[src/rtl/io_port_bridge.sv]
// Processor I/O port bridge: TX FIFO toward the device, RX holding register
// toward the processor, and a rate-limited interrupt pulse per captured word.
// Optional macro IO_INT_MASK_EN adds the int_en interrupt mask input.
module io_port_bridge #(
    parameter int unsigned DATA_W     = 16,
    parameter int unsigned FIFO_DEPTH = 8,
    parameter int unsigned INT_GAP    = 8
) (
    input  logic                        clk,
    input  logic                        reset,
    input  logic [DATA_W-1:0]           cpu_out_data,
    input  logic                        cpu_out_wr,
    output logic [DATA_W-1:0]           cpu_in_data,
    input  logic                        cpu_in_rd,
    output logic                        cpu_int,
`ifdef IO_INT_MASK_EN
    input  logic                        int_en,
`endif
    output logic [DATA_W-1:0]           dev_tx_data,
    output logic                        dev_tx_valid,
    input  logic                        dev_tx_ready,
    input  logic [DATA_W-1:0]           dev_rx_data,
    input  logic                        dev_rx_valid,
    output logic                        dev_rx_ready,
    output logic [$clog2(FIFO_DEPTH):0] tx_count,
    output logic                        tx_drop
);

    localparam int unsigned AW    = $clog2(FIFO_DEPTH);
    localparam int unsigned CW    = AW + 1;
    localparam int unsigned GAP_W = (INT_GAP > 2) ? $clog2(INT_GAP) : 1;

    typedef enum logic [1:0] {
        IDLE  = 2'd0,
        PULSE = 2'd1,
        GAP   = 2'd2
    } int_state_t;

    // ---------------- TX FIFO (first-word-fall-through) ----------------
    logic [DATA_W-1:0] mem [FIFO_DEPTH];
    logic [AW-1:0]     wr_ptr;
    logic [AW-1:0]     rd_ptr;
    logic              push;
    logic              pop;
    logic              full;

    assign full         = (tx_count == CW'(FIFO_DEPTH));
    assign dev_tx_valid = (tx_count != '0);
    assign dev_tx_data  = mem[rd_ptr];
    assign pop          = dev_tx_valid & dev_tx_ready;
    // A pop in the same cycle frees the slot, so a write at full still lands.
    assign push         = cpu_out_wr & (~full | pop);

    always_ff @(posedge clk) begin
        if (push) begin
            mem[wr_ptr] <= cpu_out_data;
        end
    end

    always_ff @(posedge clk or posedge reset) begin
        if (reset) begin
            wr_ptr   <= '0;
            rd_ptr   <= '0;
            tx_count <= '0;
            tx_drop  <= 1'b0;
        end else begin
            if (push) begin
                wr_ptr <= wr_ptr + AW'(1);
            end
            if (pop) begin
                rd_ptr <= rd_ptr + AW'(1);
            end
            case ({push, pop})
                2'b10:   tx_count <= tx_count + CW'(1);
                2'b01:   tx_count <= tx_count - CW'(1);
                default: tx_count <= tx_count;
            endcase
            if (cpu_out_wr & ~push) begin
                tx_drop <= 1'b1;
            end
        end
    end

    // ---------------- RX holding register ----------------
    logic rx_full;
    logic capture;

    assign dev_rx_ready = ~rx_full;
    assign capture      = dev_rx_valid & ~rx_full;

    always_ff @(posedge clk or posedge reset) begin
        if (reset) begin
            cpu_in_data <= '0;
            rx_full     <= 1'b0;
        end else if (capture) begin
            cpu_in_data <= dev_rx_data;
            rx_full     <= 1'b1;
        end else if (cpu_in_rd & rx_full) begin
            rx_full <= 1'b0;
        end
    end

    // ---------------- Interrupt pulse FSM ----------------
    int_state_t        state;
    int_state_t        state_next;
    logic [GAP_W-1:0]  gap_cnt;
    logic [GAP_W-1:0]  gap_cnt_next;
    logic              pending;
    logic              pending_next;
    logic              cpu_int_next;
    logic              int_ok;
    logic              request;

`ifdef IO_INT_MASK_EN
    assign int_ok = int_en;
`else
    assign int_ok = 1'b1;
`endif

    assign request = pending | capture;

    always_ff @(posedge clk or posedge reset) begin
        if (reset) begin
            state   <= IDLE;
            gap_cnt <= '0;
            pending <= 1'b0;
            cpu_int <= 1'b0;
        end else begin
            state   <= state_next;
            gap_cnt <= gap_cnt_next;
            pending <= pending_next;
            cpu_int <= cpu_int_next;
        end
    end

    // Leaving GAP with a request waiting goes straight to PULSE so that pulse
    // starts are exactly INT_GAP cycles apart under back-to-back captures.
    always_comb begin
        state_next = state;
        case (state)
            IDLE: begin
                if (request & int_ok) begin
                    state_next = PULSE;
                end
            end
            PULSE: begin
                state_next = GAP;
            end
            GAP: begin
                if (gap_cnt == '0) begin
                    state_next = (request & int_ok) ? PULSE : IDLE;
                end
            end
            default: begin
                state_next = IDLE;
            end
        endcase
    end

    always_comb begin
        gap_cnt_next = gap_cnt;
        pending_next = request;
        cpu_int_next = 1'b0;
        if (state_next == PULSE) begin
            cpu_int_next = 1'b1;
            pending_next = 1'b0;
        end
        if (state == PULSE) begin
            gap_cnt_next = GAP_W'(INT_GAP - 2);
        end else if ((state == GAP) && (gap_cnt != '0)) begin
            gap_cnt_next = gap_cnt - GAP_W'(1);
        end
    end

endmodule

[config.mk]
export PLATFORM = ihp-sg13g2
export DESIGN_NAME = io_port_bridge
export DESIGN_NICKNAME = d
export VERILOG_FILES = /design/src/rtl/io_port_bridge.sv
export SDC_FILE = /design/constraint.sdc
export NUM_CORES = 1
export LEC_CHECK = 0
export ABC_AREA = 1
export ABC_CLOCK_PERIOD_IN_PS = 1450
export CAP_MARGIN = 5
export CORE_UTILIZATION = 30
export DETAILED_ROUTE_END_ITERATION = 6
export DONT_BUFFER_PORTS = 1
export SKIP_CTS_REPAIR_TIMING = 1
export SLEW_MARGIN = 0
export SYNTH_ARGS = -nofsm -noshare
export SYNTH_HDL_FRONTEND = slang
export SYNTH_SLANG_ARGS = --single-unit
export TNS_END_PERCENT = 10
[constraint.sdc]
create_clock -name clk -period 1.45 [get_ports clk]
set_input_delay 0.3625 -clock clk [delete_from_list [all_inputs] [get_ports clk]]
set_output_delay 0.3625 -clock clk [all_outputs]
set_load 0.05 [all_outputs]
### After elaboration in Yosys (flattened, before gate mapping)

Memory sizes are Yosys's and may differ from the RTL's.
Index checks and enable logic that the tools add are counted.

* flip-flop bits (word level): 35
* memory bits (writable): 128
* input port bits: 38
* memories: 1

Memory list
* mem: words 8, bits a word 16, rd ports 1, clocked after memory_dff 0, write ports 1, line 40 `logic [DATA_W-1:0] mem [FIFO_DEPTH];`

* add/sub/neg operators: 5
* equal/unequal tests: 6
* muxes and demuxes: 13
* bitwise gates (word level): 10
* reductions and logical operators: 8

Operator list (number)
* case mux 4 bit (2 select lines): 1
* two-way mux 1 bit: 7
* adder 3 x 1 -> 3 bit (second input constant): 2
* == test 2 x 1 -> 1 bit (second input constant): 3
* two-way mux 3 bit: 2
* case mux 2 bit (3 select lines): 1
* nonzero test 2 bit: 3
* bitwise AND 1 bit: 5
* adder 4 x 1 -> 4 bit (second input constant): 1
* == test 2 bit (second input constant): 2
* == test 4 bit (second input constant): 1
* two-way mux 2 bit: 2
* nonzero test 4 bit: 1
* subtractor 4 x 1 -> 4 bit (second input constant): 1
* logical NOT 3 bit: 1
* inverter 1 bit: 3
* nonzero test 3 bit: 1
* subtractor 3 x 1 -> 3 bit (second input constant): 1
* logical NOT 2 bit: 1
* bitwise OR 1 bit: 2
* logical AND 1 bit: 1

### Longest topological paths before layout

Gate-level depths: netlist of the first run.

* depth in word-level cells: 8
* depth in mapped cells: 11
* gate-level depth less buffers: 10

### Worst setup path before layout of the first run

OpenSTA, ideal clock, no wires.

* kind: register to output
* start: reg rd_ptr[0]
* end: out dev_tx_data[13]
* arrival time: 1.098 ns
* required time: 1.087 ns
* path slack: -0.010 ns
* cell stages (with the launch flop): 7
* path buffers: 2
* cells stage by stage: dfrbpq_1 > buf_4 > nand2_1 > inv_4 > buf_2 > a221oi_1 > o21ai_1

* cells in the longest elaborated chain, start to end: 1

RTL lines
* from (decl): line 42 `logic [AW-1:0] rd_ptr;`
* from (signal assigned): line 71 `rd_ptr <= rd_ptr + AW'(1);`
* memory (8 x 16 bit)
* to (decl): line 19 `output logic [DATA_W-1:0] dev_tx_data,`

Every way passes these cells.

### Final worst setup path of the first run

Same ends and word-level chain as after synthesis.

==> results by group, run 1 <==
Run status
  • Outcome: finished, violations left
  • Failing checks: fanout limit, setup timing

Clocking
  • CTS tree: done
  • Clock latency on the worst-skew pair: 0.38 ns
  • Clock Sinks: 162
  • CTS root buf: buf_8
  • H-tree depth: 5
  • CTS buffer count: 49
  • Clk buf depth: 3
  • Clock Pin Slew Worst Setup and Hold Paths: 0.03 ns

Global route
  • Metal4 Use GR: 0%
  • Metal2 GRT Util: 14.3%
  • GRT Total Usage: 5.75%
  • Largest net degree at the start of global routing: 17
  • Antenna violations before repair: 0
  • Metal3 Use GR: 9.24%
  • Grt peak-use layer: Metal2
  • First-pass GRT wire length: 40,500 um
  • Vias in the first global route: 5,907
  • GRT overflow: 0

Logic synthesis
  • Post-synthesis cell type count: 27
  • Syn avg cell area: 18.5 um^2
  • Number of synthesized register bits: 162
  • Syn Inst Count: 736
  • Synth Cell Area: 13,600 um^2
  • Yosys top cell area share: 58.4%
  • Most instantiated cells after synthesis: dfrbpq_1, o21ai_1, nand2_1, inv_1, nand2_2
  • Post-synthesis sequential area ratio: 58.4%
  • Post-synth top area cell: dfrbpq_1
  • Area contributors post-synth: dfrbpq_1, o21ai_1, nand2_1
  • Synth warnings: 1
  • Commonest register cell after synthesis: dfrbpq_1
  • Cell with the most instances after synthesis: dfrbpq_1

Floorplan
  • Count of inserted tapcells: 0
  • Die span in y: 248 um
  • Initial Utilization: 30.8%
  • I/O Pins: 78
  • Core area: 44,100 um^2
  • Die ar.: 61,400 um^2
  • Die W: 248 um
  • # rows: 55

STA
  • Slew headroom: 88.0%
  • FMAX: 585 MHz
  • Tightest Pin Transition: 0.302 ns
  • Final setup margin: -0.259 ns
  • TNS Setup: -3.43 ns
  • Final Setup Violations: 16
  • Layout Skew: 0.0168 ns
  • Pins over their fanout limit: 1
  • Unrepaired setup endpoints after global routing: true
  • Period minus WS final: 1.71 ns
  • Hold Slack: 0.0761 ns
  • Hold Vio Cnt, Final: 0
  • Final worst-path cycle share: 118%
  • Pins Over Slew Limit: 0

Drt
  • Detailed-route via count: 5,623
  • Total wire length: 26,000 um
  • Wire length per cell: 26.7 um
  • DR DRC count: 0
  • TritonRoute pass-1 iters: 4
  • Post-route ant nets: 0
  • Vias/cell: 5.77
  • Number of DRC markers in iteration 0: 281

Worst setup path
  • Reg2reg start: tx_count[0]
  • Max incr delay on CP: 0.24 ns
  • R2R Path End: mem[1][13]
  • Reg2Reg Setup Slack: 0.12 ns
  • Critical path class: reg -> out
  • Most frequent CP cell: buf_8
  • Type of origin of the critical path: flip-flop
  • Crit path required time: 1.09 ns
  • Worst endpoint data arrival time: 1.35 ns
  • Worst path slowest cell: dfrbpq_2
  • Worst-path fanout max: 8
  • Crit path cell chain: buf_8 > buf_8 > o21ai_1 > a21oi_1 > a221oi_1 > o21ai_1 > buf_2 > buf_8
  • Critical Path End Type: output pin
  • R2R cell count: 7

Layout
  • Post-layout util: 37.8%
  • Post-route cell area: 16,700 um^2
  • Share of layout cells above drive strength 1: 15.8%
  • Nets: 1,012
  • Diodes inserted: 0
  • Area occupied by multi-input gates: 4690 um^2
  • Fill count: 2,732
  • Layout area overhead: 22.8%
  • Reg area: 7940 um^2

Place
  • Dpl hpwl: 19,700 um
  • Placed instance area: 15,000 um^2
  • GPL Wtd Cong: 0.456
  • IO Port Bufs: 0

Power
  • LEAKAGE: 1830 nW
  • PD cells: 1220 nW/um^2
  • Max VDD drop: 16.4 mV
  • Total power: 20.4 mW

Min path
  • Hold path endpoint: rx_full
  • Hold Crit Start: cpu_in_rd
  • HP Class: in -> reg
  • Hold depth: 1

Run
  • Max-cap violations: 0
worst max-delay path by stage:
stage,startpoint,depth (start not counted),end
after global routing,rd_ptr[0],6,dev_tx_data[0]
after global placement,rd_ptr[0],7,dev_tx_data[10]
after floorplan,rd_ptr[1],6,dev_tx_data[9]
after detailed placement,rd_ptr[0],7,dev_tx_data[7]
final,rd_ptr[0],8,dev_tx_data[13]
after CTS,rd_ptr[0],6,dev_tx_data[11]
power breakdown:
| part | total, mW | internal [mW] | switching (mW) |
|---|---|---|---|
| registers | 9.54 | 8.64 | 0.899 |
| logic | 6.13 | 2.77 | 3.36 |
| clock network | 4.74 | 3.27 | 1.46 |
flip-flops by register name, indices dropped and copies added (netlist names):
register	cells
cpu_in_data	16
gap_cnt	3
mem	128
pending	1
rd_ptr	3
rx_full	1
state	2
tx_count	4
tx_drop	1
wr_ptr	3
per-layer routing:
metal | vias to the layer above | wire, um
Metal5 | - | 0
Metal4 | 0 | 428
Metal3 | 46 | 11500
Metal2 | 2582 | 14100
Metal1 | 2995 | -
logic make-up after synthesis:
logic type / synth area share (%)
other cells: 0.0534
flops: 58.4
xor+xnor: 0.748
compound gates: 15.7
simple gates: 13.9
mux: 3.74
buf+inv: 7.42
layout by cell type (no fill, tap or decap), types with 6 or more instances in the layout:
cell type	n
buf_2	18
o21ai_1	148
a21oi_1	18
a21o_1	6
dfrbpq_1	160
buf_16	18
nor2b_1	11
nand2_2	31
nand3_1	15
inv_1	45
xnor2_1	7
a221oi_1	23
buf_4	9
buf_8	57
buf_1	52
nand2_1	130
nand2b_1	22
a21oi_2	7
nor2_1	7
mux2_1	28
a22oi_1	14
tiehi	128
per-stage QoR:
stage	std cells	setup slack, ns
after detailed placement	921	0.0196
after floorplan	863	0.0500
final	974	-0.259
after global placement	921	0.0384
after global routing	974	-0.347
after CTS	972	-0.384
critical path, delay by kind of cell, from the launching register on:
family | cells | cell delay (ns)
buffers and inverters | 4 | 0.40
AOI/OAI and AO/OA | 4 | 0.33
DFF | 1 | 0.24
final cells by class:
class	instances	share of cell area (%)
clock buffer	49	9.01
inverter	49	1.71
sequential	162	47.6
multi-input combinational	479	28.1
timing repair buffer	105	7.96
tie	128	5.57
clock inverter	2	0.0652
Note: power is estimated with default switching activity, not from simulation.
==> run 2, diff against run 1 <==
ABC_AREA = not set   (was 1)
==> results by group, run 2 <==
Logic synthesis
  • Syn Inst Count: 497
  • Post-synthesis cell type count: 32
  • Post-synth top area cell: dfrbpq_1
  • Area contributors post-synth: dfrbpq_1, mux2_1, mux4_1
  • Commonest register cell after synthesis: dfrbpq_1
  • Synth warnings: 1
  • Most instantiated cells after synthesis: mux2_1, dfrbpq_1, mux4_1, buf_1, nor2_1
  • Yosys top cell area share: 58.5%
  • Cell with the most instances after synthesis: mux2_1
  • Simple-gate share of the synthesized area: 3.71%
  • Multiplexer share of the synthesized area: 30.8%
  • Compound-Gate Fraction of Synth Area: 1.42%
  • Largest family of logic cells by synthesized area: multiplexers
  • Number of synthesized register bits: 162
  • Syn avg cell area: 27.3 um^2
  • XOR/XNOR Fraction of Synth Area: 0.642%
  • Synth Cell Area: 13,600 um^2
  • Post-synthesis sequential area ratio: 58.5%

Drt
  • Wire length per cell: 32.4 um
  • Vias/cell: 5.90
  • Post-route ant nets: 0
  • Number of DRC markers in iteration 0: 157
  • TritonRoute pass-1 iters: 4
  • Total wire length: 22,600 um
  • DR DRC count: 0
  • Detailed-route via count: 4,120

Run status
  • Outcome: finished, violations left
  • Failing checks: fanout limit, setup timing

Clocking
  • Clock Sinks: 162
  • H-tree depth: 5
  • Clock latency on the worst-skew pair: 0.37 ns
  • CTS root buf: buf_8
  • Clock Pin Slew Worst Setup and Hold Paths: 0.03 ns
  • Clk buf depth: 3
  • CTS buffer count: 49
  • CTS tree: done

Floorplan
  • Initial Utilization: 30.8%
  • Count of inserted tapcells: 0
  • # rows: 55
  • I/O Pins: 78
  • Die W: 248 um
  • Die ar.: 61,300 um^2
  • Die span in y: 248 um
  • Core area: 44,100 um^2

Layout
  • Share of layout cells above drive strength 1: 14.8%
  • Max reg flops: 128
  • Diodes inserted: 0
  • Largest Register: mem
  • Top Registers: mem (128), cpu_in_data (16), tx_count (4)
  • Most frequent cells in the layout: mux2_1, dfrbpq_1, tiehi
  • Nets: 736
  • Layout area overhead: 21.6%
  • Post-route cell area: 16,500 um^2
  • Layout Cells excl Fill: 698
  • Post-layout util: 37.4%

Worst setup path
  • Critical Path End Type: output pin
  • Worst path slowest cell: mux4_1
  • Worst endpoint data arrival time: 1.25 ns
  • Crit path required time: 1.09 ns
  • Max incr delay on CP: 0.22 ns
  • Type of origin of the critical path: flip-flop
  • Crit path cell chain: buf_16 > buf_2 > mux4_1 > mux2_2 > buf_8
  • Critical path class: reg -> out
  • Worst-path fanout max: 8

Global route
  • Grt peak-use layer: Metal2
  • GRT Total Usage: 5.07%
  • Antenna violations before repair: 0
  • Vias in the first global route: 4,708
  • Largest net degree at the start of global routing: 17
  • Metal3 Use GR: 8.96%
  • First-pass GRT wire length: 34,900 um
  • GRT overflow: 0
  • Metal4 Use GR: 0%
  • Metal2 GRT Util: 11.5%

Run
  • Max-cap violations: 0

Min path
  • HP Class: in -> reg

STA
  • Unrepaired setup endpoints after global routing: true
  • Final Setup Violations: 16
  • Period minus WS final: 1.61 ns
  • Final worst-path cycle share: 111%
  • Slew headroom: 85.2%
  • Hold Vio Cnt, Final: 0
  • Final setup margin: -0.161 ns
  • Pins over their fanout limit: 1
  • Pins Over Slew Limit: 0
  • FMAX: 621 MHz
  • Hold Slack: 0.0755 ns
  • Layout Skew: 0.00506 ns
  • Tightest Pin Transition: 0.372 ns
  • TNS Setup: -2.06 ns

Power
  • PD cells: 1300 nW/um^2
  • Net Sw Frac: 24.4%
  • Sequential fraction of design power: 46.5%
  • Total power: 21.5 mW
  • Clock power frac: 22.0%
  • Max VDD drop: 11.5 mV
  • LEAKAGE: 1860 nW
  • P_sw: 5.26 mW
  • Internal power: 16.3 mW
  • Combinational Power Share: 31.5%

Place
  • IO Port Bufs: 0
  • Dpl hpwl: 16,400 um
  • Dpl ws: 0.0867 ns
  • Placed instance area: 14,800 um^2
  • GPL Wtd Cong: 0.545
  • Cells after DPL: 645
==> run 2: kinds of logic (layout without fill, tap and decap cells) <==
| logic type | after synthesis | in the layout |
|---|---|---|
| other | 1 | 128 |
| xor gates and xnor gates | 6 | 6 |
| DFF | 162 | 162 |
| muxes | 195 | 195 |
| buffers and inverters | 59 | 133 |
| and+or+nand+nor | 54 | 54 |
| AOI/OAI and AO/OA | 20 | 20 |
==> run 2: final cells by class <==
cell class | count | area (um^2)
clock buffer | 49 | 1500
multi-input combinational | 275 | 4980
sequential | 162 | 7940
inverter | 7 | 38.1
timing repair buffer | 75 | 1090
fill | 2612 | 27600
clock inverter | 2 | 10.9
tie | 128 | 929
==> run 2: path summary, 6_finish.rpt <==
path | startpoint | endpoint | slack (ns) | cells after the start
min in group asynchronous | reset | cpu_in_data[15] | 0.31 | 1
setup / recovery | rd_ptr[0] | dev_tx_data[6] | -0.16 | 5
setup reg to reg | tx_count[3] | mem[7][10] | 0.20 | 6
hold / removal | cpu_in_rd | rx_full | 0.08 | 1
hold reg to reg | state[1] | gap_cnt[2] | 0.30 | 1
max in group asynchronous | reset | gap_cnt[0] | 0.85 | 2
==> run 2: power groups by stage <==
stage	Clock (mW)	Sequential, mW	Combinational [mW]
2_1_floorplan	0	9.75	4.77
3_3_place_gp	0	10.0	6.60
3_5_place_dp	0	10.1	6.65
4_1_cts	4.83	10.0	6.68
5_1_grt	5.04	10.2	7.24
6_report	4.74	10.0	6.77
==> run 2: critical path, delay by kind of cell (launching register included) <==
family / cells / cell delay, ns
multiplexers: 2 / 0.39
buffers and inverters: 3 / 0.28
flip-flops: 1 / 0.21
==> run 2: routing by layer <==
metal / share of wire (%) / vias to the layer above / wire, um
Metal5: 0 / - / 0
Metal3: 48 / 13 / 10900
Metal4: 0.49 / 0 / 112
Metal2: 51 / 1862 / 11600
Metal1: - / 2245 / -
==> run 3, diff against run 2 <==
ABC_CLOCK_PERIOD_IN_PS = 1700   (was 1450)
clock period = 1.7 ns   (was 1.45 ns; I/O delays follow)
==> results by group, run 3 (synthesis results as in run 2) <==
Run status
  • Outcome: finished, violations left
  • Failing checks: fanout limit, setup timing

STA
  • Pins Over Slew Limit: 0
  • Layout Skew: 0.00422 ns
  • Final setup margin: -0.0172 ns
  • Hold Vio Cnt, Final: 0
  • Period minus WS final: 1.72 ns
  • Unrepaired setup endpoints after global routing: true
  • Final worst-path cycle share: 101%
  • Tightest Pin Transition: 0.387 ns
  • Pins over their fanout limit: 1
  • Final Setup Violations: 2
  • Slew headroom: 84.6%
  • FMAX: 582 MHz
  • Hold Slack: 0.133 ns

Worst setup path
  • Type of origin of the critical path: flip-flop
  • Top delay family on crit path: multiplexers
  • Worst endpoint data arrival time: 1.29 ns
  • Crit path required time: 1.27 ns
  • Critical path class: reg -> out
  • Buf/Inv on CP: 3
  • Worst-path fanout max: 6
  • Max incr delay on CP: 0.24 ns
  • Crit path cell chain: buf_16 > buf_4 > mux4_1 > mux2_2 > buf_8
  • Worst path slowest cell: dfrbpq_2
  • Critical Path End Type: output pin

Layout
  • Post-layout util: 37.5%
  • Diodes inserted: 0
  • Most frequent cells in the layout: mux2_1, dfrbpq_1, tiehi
  • Share of layout cells above drive strength 1: 14.9%
  • Commonest non-fill, non-tap cell in the layout: mux2_1
  • Nets: 734
  • Largest Register: mem
  • Max reg flops: 128
  • Layout area overhead: 21.9%
  • Top Registers: mem (128), cpu_in_data (16), tx_count (4)
  • Layout Cells excl Fill: 696

Drt
  • Number of DRC markers in iteration 0: 148
  • Wire length per cell: 31.7 um
  • Total wire length: 22,100 um
  • DR DRC count: 0
  • Vias/cell: 5.87
  • WL Metal3: 10,900 um
  • Metal2 WL: 11,100 um
  • TritonRoute pass-1 iters: 4
  • Post-route ant nets: 0
  • Detailed-route via count: 4,088
  • DR WL Metal4: 82 um

Clocking
  • CTS root buf: buf_8
  • Clock latency on the worst-skew pair: 0.37 ns
  • H-tree depth: 5
  • Clock Pin Slew Worst Setup and Hold Paths: 0.03 ns
  • CTS tree: done
  • CTS buffer count: 49
  • Clock Sinks: 162
  • Clk buf depth: 3

Floorplan
  • I/O Pins: 78
  • Die ar.: 61,300 um^2
  • Core area: 44,100 um^2
  • Die span in y: 248 um
  • Count of inserted tapcells: 0
  • Initial Utilization: 30.8%
  • Die W: 248 um
  • # rows: 55

Global route
  • Largest net degree at the start of global routing: 17
  • Antenna violations before repair: 0
  • GRT overflow: 0
  • GRT Total Usage: 4.88%
  • Vias in the first global route: 4,586
  • First-pass GRT wire length: 33,400 um

Power
  • Total power: 18.4 mW
  • LEAKAGE: 1860 nW
  • Combinational Power Share: 31.6%
  • Internal power: 13.9 mW
  • Sequential fraction of design power: 46.4%
  • Clock power frac: 22.0%
  • P_sw: 4.46 mW
  • Net Sw Frac: 24.3%
  • Max VDD drop: 10.4 mV
  • PD cells: 1110 nW/um^2

Place
  • Dpl ws: 0.181 ns
  • IO Port Bufs: 0
  • Dpl hpwl: 16,000 um
  • Cells after DPL: 636
  • GPL Wtd Cong: 0.540

Run
  • Max-cap violations: 0

Min path
  • HP Class: in -> reg
[run 3: changes by cell type in the layout (fill, tap and decap cells not counted)]
cell / previous run / this run
dfrbpq_2: 3 / 2
buf_16: 19 / 20
mux2_1: 159 / 161
buf_2: 10 / 14
buf_8: 54 / 56
dfrbpq_1: 159 / 160
buf_4: 10 / 7
buf_1: 31 / 25
mux2_2: 4 / 2
[run 3: worst register-to-register path, stage delays in order, from the launching register on]
cell and delay [ns]:
dfrbpq_1 0.23, nand2b_2 0.15, nor4_2 0.26, or3_1 0.34, buf_4 0.20, mux2_1 0.17
[run 3: layout make-up]
| class | instances | area (um^2) |
|---|---|---|
| clock inverters | 2 | 10.9 |
| repair buffers | 73 | 1130 |
| tie cells | 128 | 929 |
| inverters | 7 | 38.1 |
| fillers | 2615 | 27600 |
| flip-flops and latches | 162 | 7940 |
| multi-input cells | 275 | 4970 |
| clock buffers | 49 | 1500 |
[run 3: routing by layer]
metal | vias to the layer above | part of all wire [%] | track usage, %
Metal2 | 1836 | 50 | 10.7
Metal5 | - | 0 | 0
Metal3 | 18 | 49 | 8.89
Metal4 | 0 | 0.37 | 0
Metal1 | 2234 | - | -
[run 3: metrics by stage]
step                instance area (um^2)  TNS, ns
floorplan                          14500        0
global placement                   14800        0
detailed placement                 14800        0
CTS                                16300    -1.94
global route                       16500    -1.08
finish                             16500  -0.0280
[run 3: power by group through the flow]
stage	registers (mW)	logic (mW)	clock network [mW]
after floorplan	8.32	4.07	0
after global placement	8.57	5.63	0
after detailed placement	8.59	5.66	0
after CTS	8.55	5.69	4.10
after global routing	8.69	6.21	4.27
final	8.52	5.81	4.04
[run 3: final timing paths]
kind	from	to	slack, ns	depth (start not counted)
max reg2reg	tx_count[0]	mem[5][4]	0.23	5
min reg2reg	rx_full	rx_full	0.30	1
max	rd_ptr[0]	dev_tx_data[15]	-0.02	5
max in group asynchronous	reset	tx_count[2]	1.05	2
min in group asynchronous	reset	cpu_in_data[9]	0.36	1
min	cpu_in_rd	rx_full	0.13	1
